==> src/rtl/capture_seq_ctrl.sv <==
// capture_seq_ctrl: records a programmed run of generator samples into RAM,
// then serves stored words one at a time for APB readback.
module capture_seq_ctrl #(
    parameter int ADDR_W = 8,
    parameter int DATA_W = 32
) (
    input  logic              clk,
    input  logic              rst_l,
    input  logic [31:0]       ctrl_word,
    input  logic [DATA_W-1:0] sample_data,
    input  logic              sample_valid,
    output logic              ram_we,
    output logic [ADDR_W-1:0] ram_waddr,
    output logic [DATA_W-1:0] ram_wdata,
    output logic              ram_re,
    output logic [ADDR_W-1:0] ram_raddr,
    input  logic [DATA_W-1:0] ram_rdata,
    output logic [DATA_W-1:0] rd_data,
    output logic [31:0]       status_word,
    output logic              done
);
    typedef enum logic [1:0] {IDLE = 2'd0, CAPTURE = 2'd1, DONE = 2'd2} state_t;
    state_t state, state_nxt;
    logic start_q, rd_q, wrapped, start_ignored;
    logic start_edge, abort, cont, accept, last, rearm;
    logic [ADDR_W-1:0] wr_ptr, len, rd_idx;
    logic [15:0] total;
    logic unused_ctrl;

    assign start_edge  = ctrl_word[0] & ~start_q;
    assign abort       = ctrl_word[1];
    assign cont        = ctrl_word[2];
    assign len         = ctrl_word[8 +: ADDR_W];
    assign rd_idx      = ctrl_word[16 +: ADDR_W];
    assign unused_ctrl = ^ctrl_word;
    assign accept      = state == CAPTURE && !abort && sample_valid;
    assign last        = wr_ptr == len;
    assign rearm       = (state == IDLE || state == DONE) && !abort && start_edge;
    assign status_word = {total, 8'(wr_ptr), 4'd0, start_ignored, wrapped, state};

    always_comb begin
        state_nxt = IDLE;
        case (state)
            IDLE, DONE: state_nxt = abort ? IDLE : start_edge ? CAPTURE : state;
            CAPTURE:    state_nxt = abort ? IDLE : (accept && last && !cont) ? DONE : CAPTURE;
            default:    state_nxt = IDLE;
        endcase
    end

    // Write strobe, address and data are registered one cycle behind the accept.
    always_ff @(posedge clk or negedge rst_l) begin
        if (!rst_l) begin
            state         <= IDLE;
            start_q       <= 1'b0;
            rd_q          <= 1'b0;
            wrapped       <= 1'b0;
            start_ignored <= 1'b0;
            wr_ptr        <= '0;
            total         <= '0;
            done          <= 1'b0;
            ram_we        <= 1'b0;
            ram_waddr     <= '0;
            ram_wdata     <= '0;
            ram_re        <= 1'b0;
            ram_raddr     <= '0;
            rd_data       <= '0;
        end else begin
            state     <= state_nxt;
            start_q   <= ctrl_word[0];
            done      <= state_nxt == DONE;
            ram_we    <= accept;
            ram_re    <= state_nxt != CAPTURE;
            ram_raddr <= rd_idx;
            rd_q      <= ram_re;
            if (rd_q)
                rd_data <= ram_rdata;
            if (rearm) begin
                wr_ptr        <= '0;
                total         <= '0;
                wrapped       <= 1'b0;
                start_ignored <= 1'b0;
            end
            if (state == CAPTURE && !abort && start_edge)
                start_ignored <= 1'b1;
            if (accept) begin
                ram_waddr <= wr_ptr;
                ram_wdata <= sample_data;
                total     <= total + 16'(total != 16'hFFFF);
                wr_ptr    <= last ? (cont ? '0 : wr_ptr) : wr_ptr + ADDR_W'(1);
                wrapped   <= wrapped | (last & cont);
            end
        end
    end
endmodule

==> config.mk <==
export PLATFORM = asap7
export DESIGN_NAME = capture_seq_ctrl
export DESIGN_NICKNAME = d
export VERILOG_FILES = /design/src/rtl/capture_seq_ctrl.sv
export SDC_FILE = /design/constraint.sdc
export NUM_CORES = 1
export LEC_CHECK = 0
export ABC_CLOCK_PERIOD_IN_PS = 390
export BUFFER_PORTS_ARGS = -buffer_cell BUFx2_ASAP7_75t_R
export CAP_MARGIN = 20
export CORE_MARGIN = 2
export CORE_UTILIZATION = 46
export CORNER = WC
export DETAILED_ROUTE_END_ITERATION = 12
export GPL_TIMING_DRIVEN = 0
export PLACE_DENSITY = 0.78
export SLEW_MARGIN = 0
export SYNTH_ARGS = -nofsm -noshare
export SYNTH_HDL_FRONTEND = slang
export SYNTH_SLANG_ARGS = --single-unit
==> constraint.sdc <==
# times in ps, capacitances in fF
create_clock -name clk -period 390 [get_ports clk]
set_input_delay 58.5 -clock clk [delete_from_list [all_inputs] [get_ports clk]]
set_output_delay 58.5 -clock clk [all_outputs]
set_load 2 [all_outputs]
==> summary.md, run 1 <==
| Metric | Value |
|---|---|
| Worst Setup Start Kind | `flop` |
| Max Fanout on Critical Path | `8` |
| Synth top area share | `56.21%` |
| Synth top area cells | `DFFASRHQNx1, AO21x1, AND2x2, INVx1, BUFx2` |
| Avg Inst Size Synth | `0.1417 um2` |
| Final Core Density | `69.21%` |
| Core Rows | `46` |
| Worst reg2reg setup slack | `-17 ps` |
| R2R cell count | `6` |
| CP Class | `flop to flop` |
| Worst slew margin | `47.67%` |
| CTS tree | `done` |
| Required time worst endpoint | `486 ps` |
| Pre-antenna DRT Iters | `4` |
| Post-placement cell area | `98.34 um2` |
| Final Net Count | `1,074` |
| DP Wirelength | `1482 um` |
| Max-cap violations | `0` |
| I/O pin cnt | `214` |
| Setup violators final | `18` |
| Total power | `0.6714 mW` |
| DR iter-0 viols | `114` |
| Slew Viols, Final | `0` |
| Most frequent cells in the layout | `BUFx2, INVx1, DFFASRHQNx1, TIEHIx1, AO21x1` |
| Initial Utilization | `47.72%` |
| PwrDens | `6129 nW/um2` |
| M4 wire length | `271 um` |
| XOR/XNOR Fraction of Synth Area | `1.699%` |
| WL/cell | `1.899 um` |
| M3 wirelength from detailed routing | `922 um` |
| Final hold slack | `6.653 ps` |
| Crit Reg-Reg Startpoint | `done` |
| Post-synthesis simple-gate area fraction | `16.99%` |
| Avg Vias per Cell | `5.933` |
| CP arrival | `502 ps` |
| Final period util | `104.3%` |
| CP peak stage delay | `108 ps` |
| Cells after Synth | `533` |
| Adder-cell share of the synthesized area | `0%` |
| Die Y | `16.81 um` |
| GR Overflow Total | `0` |
| Vias in the first global route | `5,895` |
| Antenna Nets Post-Route | `0` |
| Post-route DRC violation count | `0` |
| Share of layout cells above drive strength 1 | `48.27%` |
| CP cell instances | `INVx3, OR4x1, BUFx6f, OR4x1, OA211x2, AO21x2` |
| Final Hold Viols | `0` |
| Peak supply drop | `0.002235 V` |
| Minimum clock period | `406.9 ps` |
| RSZ-0062 raised after global routing | `true` |
| Final Cell Area | `109.5 um2` |
| Pin count of the biggest net entering global routing | `48` |
| Routability cong. | `0.5671` |
| Static Leak | `1170 nW` |
| Root Buffer | `BUFx4` |
| Via count | `6,360` |
| Slew at the pin closest to its max-slew limit | `167.5 ps` |
| Seq/Total Area, Yosys | `56.21%` |
| IO buf count | `196` |
| WL final | `2036 um` |
| F_max | `2458 MHz` |
| Worst-Skew Late Latency | `98 ps` |
| Sink Count | `112` |
| H-Tree Depth | `3` |
| Die area | `282.7 um2` |
| Clk_skew | `6.644 ps` |
| Setup WS post-layout | `-16.87 ps` |
| CP endpoint kind | `flop` |
| Synth Register Bits | `112` |
| Layout area overhead | `45.01%` |
| Ant. Diodes | `0` |
| CP max-delay cell | `DFFASRHQNx1` |
| Max Root-Sink Buffers | `2` |
| Pre-CTS WS | `-45.68 ps` |
| Combinational family with the most area after synthesis | `simple AND/OR/NAND/NOR gates` |
| WL M2 | `714 um` |
| Syn. warnings | `1` |
| Synthesized area | `75.54 um2` |
| CORE AREA | `158.3 um2` |
| Yosys cell types | `26` |
| Clock transition at path regs | `46 ps` |
| CTS Buf Count | `9` |
| First-pass GRT wire length | `3102 um` |
| Total GRT Usage | `8.552%` |
| Synth area leader | `DFFASRHQNx1` |
| Most used cell, CP | `OR4x1` |
| Violated checks | `negative setup slack` |
| Status | `finished, violations left` |
| Die X-Extent | `16.81 um` |
| Hold crit path type | `input port to async pin` |
| Most common cell after layout, fill and taps aside | `BUFx2` |
| Compound-Gate Fraction of Synth Area | `14.94%` |
| Reg-to-Reg End | `total[12]` |
## logic make-up (layout without fill, tap and decap cells)
| group | after synthesis | count (layout) |
|---|---|---|
| other | 2 | 116 |
| xor gates and xnor gates | 8 | 8 |
| AOI/OAI and AO/OA | 120 | 120 |
| buffers and inverters | 151 | 484 |
| DFF | 112 | 112 |
| and+or+nand+nor | 140 | 140 |
## how the worst max path moves through the flow
stage / startpoint / to / slack, ps / depth (start not counted)
2_1_floorplan: total[0] / total[15] / -21 / 4
3_3_place_gp: total[0] / total[15] / -45 / 4
3_5_place_dp: total[0] / total[15] / -46 / 4
4_1_cts: done / total[12] / -21 / 6
5_1_grt: done / total[12] / -24 / 6
6_report: done / total[12] / -17 / 6
## worst max-delay path: cells and delay by family, from the launching register on
family          cells  cell delay (ps)
simple gates        2              142
flops               1              108
compound gates      2               94
buf+inv             2               58
## where the power goes
part / leakage (nW) / total (mW) / switching (mW) / internal, mW
clock: 31.2 / 0.146 / 0.0857 / 0.0601
sequential: 254 / 0.280 / 0.0157 / 0.264
combinational: 884 / 0.246 / 0.119 / 0.126
total: 1170 / 0.671 / 0.220 / 0.450
## routing by layer
layer | track usage (%) | share of wire, % | up-vias
M4 | 3.315 | 13 | 115
M3 | 16.35 | 45 | 510
M5 | 3.562 | 6.2 | 2
M1 | - | - | 2410
M6 | 0 | 0 | 0
M7 | 0 | 0 | -
M2 | 18.78 | 35 | 3323
## synth_stat cells
| master | n |
|---|---|
| AO21x1 | 86 |
| XOR2x2 | 8 |
| OR5x1 | 3 |
| AND4x1 | 7 |
| INVx1 | 120 |
| AND3x1 | 6 |
| OA21x2 | 13 |
| TIEHIx1 | 1 |
| OAI21x1 | 10 |
| OR2x2 | 10 |
| NAND2x1 | 19 |
| OR4x1 | 10 |
| OR3x1 | 8 |
| NAND3x1 | 1 |
| INVx3 | 1 |
| BUFx3 | 1 |
| OA211x2 | 10 |
| BUFx6f | 1 |
| AND5x1 | 1 |
| AND2x2 | 62 |
| AO21x2 | 1 |
| DFFASRHQNx1 | 112 |
| TIELOx1 | 1 |
| NOR3x1 | 2 |
| NOR2x1 | 11 |
| BUFx2 | 28 |
## metrics by stage
step | cells | setup TNS (ps)
floorplan | 647 | -109.2
global placement | 935 | -2702
detailed placement | 937 | -1382
CTS | 1055 | -294.1
global route | 1072 | -503.3
finish | 1072 | -116.9
## flip-flops by register name, indices dropped and copies added, names as in the netlist, 8 cells and up
signal and cells:
ram_wdata 32, rd_data 32, total 16, ram_raddr 8, ram_waddr 8, wr_ptr 8
## timing repair
action                                  in CTS  in global routing
gates resized for setup                      6                 24
hold buffers                                82                 13
hold endpoints to repair                    96                 13
gates cloned                                 0                  0
pin swaps                                    9                 10
setup buffers                               22                  4
endpoints found under the setup margin      65                 63
## final cells by class
class / instances / area, um2
fill: 794 / 48.74
clock inverter: 3 / 0.2770
multi-input combinational: 268 / 25.40
inverter: 121 / 5.395
timing repair buffer: 319 / 24.01
clock buffer: 13 / 1.545
sequential: 112 / 42.46
tap: 92 / 2.683
tie: 116 / 5.074
buffer: 28 / 2.697
(Power assumes the default switching activity.)
==> run 2: changes to the inputs <==
--- a/config.mk
+++ b/config.mk
@@ -5,15 +5,15 @@
 export SDC_FILE = /design/constraint.sdc
 export NUM_CORES = 1
 export LEC_CHECK = 0
-export ABC_CLOCK_PERIOD_IN_PS = 390
+export ABC_CLOCK_PERIOD_IN_PS = 430
 export BUFFER_PORTS_ARGS = -buffer_cell BUFx2_ASAP7_75t_R
 export CAP_MARGIN = 20
 export CORE_MARGIN = 2
-export CORE_UTILIZATION = 46
+export CORE_UTILIZATION = 51
 export CORNER = WC
 export DETAILED_ROUTE_END_ITERATION = 12
 export GPL_TIMING_DRIVEN = 0
-export PLACE_DENSITY = 0.78
+export PLACE_DENSITY_LB_ADDON = 0.08
 export SLEW_MARGIN = 0
 export SYNTH_ARGS = -nofsm -noshare
 export SYNTH_HDL_FRONTEND = slang
==> constraint.sdc (replaced) <==
# times in ps, capacitances in fF
create_clock -name clk -period 430 [get_ports clk]
set_input_delay 64.5 -clock clk [delete_from_list [all_inputs] [get_ports clk]]
set_output_delay 64.5 -clock clk [all_outputs]
set_load 2 [all_outputs]
==> run 2 against run 1 <==
Effect of this change:
- the flow now finishes without violations
- routed wire length shrank 4.1%
- clock skew grew 0.63 ps
- via count shrank 2.1%
- sequential cell count is the same
- critical endpoint unchanged
- largest power group unchanged
==> summary.md, run 2 (same netlist as run 1, synthesis figures left out) <==
| Metric | Value |
|---|---|
| Status | `complete, no violations` |
| M4 wire length | `221 um` |
| Final Hold Viols | `0` |
| CP endpoint kind | `flop` |
| Initial Utilization | `52.57%` |
| First-pass GRT wire length | `3031 um` |
| Hold crit path type | `input port to flop` |
| Total GRT Usage | `8.892%` |
| IO buf count | `196` |
| Avg Vias per Cell | `5.928` |
| Root Buffer | `BUFx4` |
| Slew at the pin closest to its max-slew limit | `223.9 ps` |
| CTS Buf Count | `9` |
| Layout fillers | `746` |
| Die Y | `16.17 um` |
| WL/cell | `1.860 um` |
| Routability cong. | `0.5726` |
| WL M2 | `685 um` |
| DR iter-0 viols | `156` |
| Die X-Extent | `16.17 um` |
| CP cell instances | `INVx3, OR4x1, BUFx6f, OR4x1, OA211x2, AO21x2` |
| Max Fanout on Critical Path | `8` |
| Fin cells | `1,050` |
| Worst slew margin | `30.04%` |
| CP Class | `flop to flop` |
| Antenna Nets Post-Route | `0` |
| Sink Count | `112` |
| Static Leak | `1116 nW` |
| Most frequent cells in the layout | `BUFx2, INVx1, DFFASRHQNx1, TIEHIx1, AO21x1` |
| CORE AREA | `143.7 um2` |
| Max-cap violations | `0` |
| CTS tree | `done` |
| Final Net Count | `1,056` |
| Setup WS post-layout | `9.236 ps` |
| PwrDens | `5645 nW/um2` |
| Worst Setup Start Kind | `flop` |
| Slew Viols, Final | `0` |
| CP peak stage delay | `111 ps` |
| Clock transition at path regs | `47 ps` |
| M3 wirelength from detailed routing | `915 um` |
| Dpl cells | `933` |
| Max Root-Sink Buffers | `2` |
| GR Overflow Total | `0` |
| Setup violators final | `0` |
| Regs by FF count | `ram_wdata: 32 flops, rd_data: 32 flops, total: 16 flops` |
| Pre-antenna DRT Iters | `4` |
| I/O pin cnt | `214` |
| Clk_skew | `7.275 ps` |
| Most used cell, CP | `OR4x1` |
| Die area | `261.5 um2` |
| WL final | `1953 um` |
| Final period util | `97.85%` |
| Pin count of the biggest net entering global routing | `48` |
| Core Rows | `44` |
| CP max-delay cell | `DFFASRHQNx1` |
| Required time worst endpoint | `526 ps` |
| DP Wirelength | `1476 um` |
| Peak supply drop | `0.002100 V` |
| Worst-Skew Late Latency | `98 ps` |
| H-Tree Depth | `3` |
| CP arrival | `517 ps` |
| Post-route DRC violation count | `0` |
| Pre-CTS WS | `-9.340 ps` |
| Share of layout cells above drive strength 1 | `46.88%` |
| Ant. Diodes | `0` |
| Vias in the first global route | `5,830` |
| Via count | `6,224` |
| Most common cell after layout, fill and taps aside | `BUFx2` |
| Minimum clock period | `420.8 ps` |
| Layout area overhead | `42.19%` |
| F_max | `2377 MHz` |
run 2: changes by cell type in the layout (fill, tap and decap cells not counted), sizes merged:
cell	previous run	this run
BUF	360	342
run 2: worst paths after layout:
kind | endpoint | cells past startpoint | startpoint | slack [ps]
worst max-delay path | total[12] | 6 | done | 9
worst min-delay path | wrapped | 3 | ctrl_word[2] | 10
worst max register to register | total[12] | 6 | done | 9
worst min register to register | rd_q | 1 | ram_re | 73
max in group asynchronous | wr_ptr[4] | 4 | rst_l | 294
min in group asynchronous | ram_wdata[4] | 4 | rst_l | 24
run 2: area by class of cell:
cell class	instances	area, um2	area share, %
timing repair buffer	299	22.45	20.90
tie	116	5.074	4.724
multi-input combinational	268	25.41	23.66
clock inverter	3	0.2624	0.2443
inverter	121	5.322	4.955
buffer	30	2.289	2.131
sequential	112	42.46	39.53
tap	88	2.566	2.389
clock buffer	13	1.575	1.466
run 2: timing repair:
action                                  4_1_cts  5_1_grt
endpoints found under the setup margin        5       21
gates resized for setup                       0        2
hold endpoints to repair                    104        5
pin swaps                                     0        5
hold buffers                                 82        1
setup buffers                                 2       16
run 2: critical path: cells and delay by family, from the launching register on:
family,cells,cell delay (ps)
AO/OA/AOI/OAI,2,94
buffers and inverters,2,63
flip-flops,1,111
AND/OR/NAND/NOR,2,149
run 2: per-stage QoR:
stage                     setup TNS, ps  instance area, um2  power [mW]  hold WS (ps)  util (%)
after floorplan                       0               80.53      0.3910         36.25         -
final                                 0               107.4      0.6063         9.957     74.75
after detailed placement         -31.68               98.18      0.4668         71.43     68.32
after global placement           -2.171               97.38      0.4626         71.38     67.77
after CTS                             0               106.1      0.6069         2.449     73.86
after global routing            -0.2268               107.4      0.6286         3.203     74.75
run 2: power by group:
part,switching [mW],leakage [nW],internal (mW)
Sequential,0.0148,254,0.239
Clock,0.0769,31.8,0.0558
Combinational,0.106,830,0.112
Total,0.198,1120,0.407
run 2: metal layers:
layer,share of wire [%],up-vias,GRT usage [%]
M7,0,-,0
M6,0,0,0
M5,6.7,0,3.799
M4,11,122,3.026
M3,47,449,17.68
M2,35,3279,19.11
M1,-,2374,-
==> run 3: changes to the inputs <==
--- a/config.mk
+++ b/config.mk
@@ -9,7 +9,7 @@
 export BUFFER_PORTS_ARGS = -buffer_cell BUFx2_ASAP7_75t_R
 export CAP_MARGIN = 20
 export CORE_MARGIN = 2
-export CORE_UTILIZATION = 51
+export CORE_UTILIZATION = 25
 export CORNER = WC
 export DETAILED_ROUTE_END_ITERATION = 12
 export GPL_TIMING_DRIVEN = 0
==> run 3 against run 2 <==
Effect of this change:
- clock-buffer cell count fell by 3
- sequential power barely moved
- worst hold slack got worse by 0.64 ps
- maximum frequency fell by 0.97%
- final cell count rose by 5.6%
- critical endpoint unchanged
==> summary.md, run 3 (same netlist as run 1, synthesis figures left out) <==
| Metric | Value |
|---|---|
| Layout area overhead | `46.09%` |
| RSZ-0062 raised after global routing | `true` |
| WL/cell | `2.005 um` |
| Vias in the first global route | `5,993` |
| Ant. Diodes | `0` |
| Pre-antenna DRT Iters | `3` |
| IO buf count | `196` |
| CP Class | `flop to flop` |
| Static Leak | `1137 nW` |
| WL final | `2224 um` |
| Final period util | `98.81%` |
| Final Cell Area | `110.4 um2` |
| H-Tree Depth | `3` |
| Worst slew margin | `34.58%` |
| Hold crit path type | `input port to flop` |
| Post-route DRC violation count | `0` |
| Register Area | `42.46 um2` |
| Worst Hold Path Cells | `3` |
| Worst reg2reg setup slack | `5 ps` |
| Dpl cells | `971` |
| Post-placement cell area | `99.41 um2` |
| Area of the multi-input gates | `25.41 um2` |
| Share of layout cells above drive strength 1 | `48.12%` |
| Minimum clock period | `424.9 ps` |
| Required time worst endpoint | `530 ps` |
| Clk_skew | `8.835 ps` |
| Pin count of the biggest net entering global routing | `43` |
| R2R cell count | `6` |
| Avg Vias per Cell | `5.615` |
| CORE AREA | `293.9 um2` |
| Max Fanout on Critical Path | `7` |
| DP Wirelength | `1718 um` |
| Sink Count | `112` |
| F_max | `2354 MHz` |
| CP endpoint kind | `flop` |
| DR iter-0 viols | `72` |
| Initial Utilization | `25.70%` |
| Fin cells | `1,109` |
| CP arrival | `525 ps` |
| Die Y | `21.38 um` |
| Setup violators final | `0` |
| I/O pin cnt | `214` |
| Antenna Nets Post-Route | `0` |
| Worst Setup Start Kind | `flop` |
| Final Core Density | `37.54%` |
| Regs by FF count | `ram_wdata: 32 flops, rd_data: 32 flops, total: 16 flops` |
| Routability cong. | `0.5458` |
| Worst-Skew Late Latency | `101 ps` |
| Total GRT Usage | `5.771%` |
| Max Root-Sink Buffers | `2` |
| Final Hold Viols | `0` |
| Most common cell after layout, fill and taps aside | `BUFx2` |
| Final Net Count | `1,077` |
| Peak supply drop | `0.001325 V` |
| First-pass GRT wire length | `3361 um` |
| CTS tree | `done` |
| Core Rows | `63` |
| Most frequent cells in the layout | `BUFx2, INVx1, DFFASRHQNx1, TIEHIx1, AO21x1` |
| CTS Buf Count | `9` |
| Slew at the pin closest to its max-slew limit | `209.4 ps` |
| Layout fillers | `1,561` |
| PwrDens | `5500 nW/um2` |
| Die X-Extent | `21.38 um` |
| GR Overflow Total | `0` |
| Clock transition at path regs | `53 ps` |
| Max-cap violations | `0` |
| Status | `complete, no violations` |
| Root Buffer | `BUFx4` |
| Slew Viols, Final | `0` |
| Die area | `457.2 um2` |
| Via count | `6,227` |
run 3: cell count changes in the layout (fill, tap and decap cells not counted):
cell and delta:
BUFx2 +14, INVx6 +2, BUFx10 -2, INVx1 -1, CKINVDCx5p33 +1, INVx3 -1
BUFx16f -1, BUFx3 +6, BUFx24 +1, INVx4 +1, INVx2 +1
run 3: final timing paths:
check / startpoint / to
setup reg to reg: done / total[12]
min in group asynchronous: rst_l / ram_wdata[7]
setup / recovery: done / total[12]
hold / removal: sample_data[7] / ram_wdata[7]
max in group asynchronous: rst_l / rd_data[4]
hold reg to reg: ram_re / rd_q
run 3: repair_timing:
item | in CTS | in global routing
resized for setup | 0 | 7
setup buffers | 2 | 15
hold endpoints to repair | 101 | 28
cloned | 0 | 0
setup endpoints to repair | 43 | 50
pin swaps | 1 | 4
hold buffers | 82 | 24
run 3: layer usage:
| metal | vias to the layer above | GRT usage (%) | routed length [um] |
|---|---|---|---|
| M3 | 328 | 11.28 | 1020 |
| M4 | 115 | 2.606 | 198 |
| M6 | 0 | 0 | 0 |
| M5 | 0 | 2.140 | 136 |
| M2 | 3368 | 12.22 | 868 |
| M1 | 2416 | - | - |
| M7 | - | 0 | 0 |
run 3: critical path, stage by stage, from the launching register on:
cell	delay (ps)
DFFASRHQNx1	109
INVx3	20
OR4x1	80
BUFx6f	42
OR4x1	76
OA211x2	55
AO21x2	39
run 3: metrics by stage:
step	hold WS [ps]	setup WS, ps	power (mW)	TNS, ps
2_1_floorplan	36.25	18.39	0.3910	0
3_3_place_gp	71.35	-11.25	0.4673	-506.9
3_5_place_dp	71.46	-6.911	0.4703	-86.43
4_1_cts	0.4110	1.271	0.6120	0
5_1_grt	0.2095	-5.205	0.6358	-6.782
6_report	9.316	5.124	0.6070	0
run 3: power by group:
| part | switching, mW | total, mW | internal (mW) |
|---|---|---|---|
| combinational | 0.107 | 0.222 | 0.115 |
| sequential | 0.0149 | 0.254 | 0.239 |
| clock | 0.0865 | 0.130 | 0.0436 |
| total | 0.208 | 0.607 | 0.398 |
run 3: area by class of cell:
type	instances	area share [%]
Buffer	29	2.061
Clock buffer	10	0.9909
Clock inverter	6	0.7531
Inverter	121	4.836
Multi-Input combinational cell	268	23.03
Sequential cell	112	38.47
Tap cell	126	3.329
Tie cell	116	4.598
Timing Repair Buffer	321	21.93
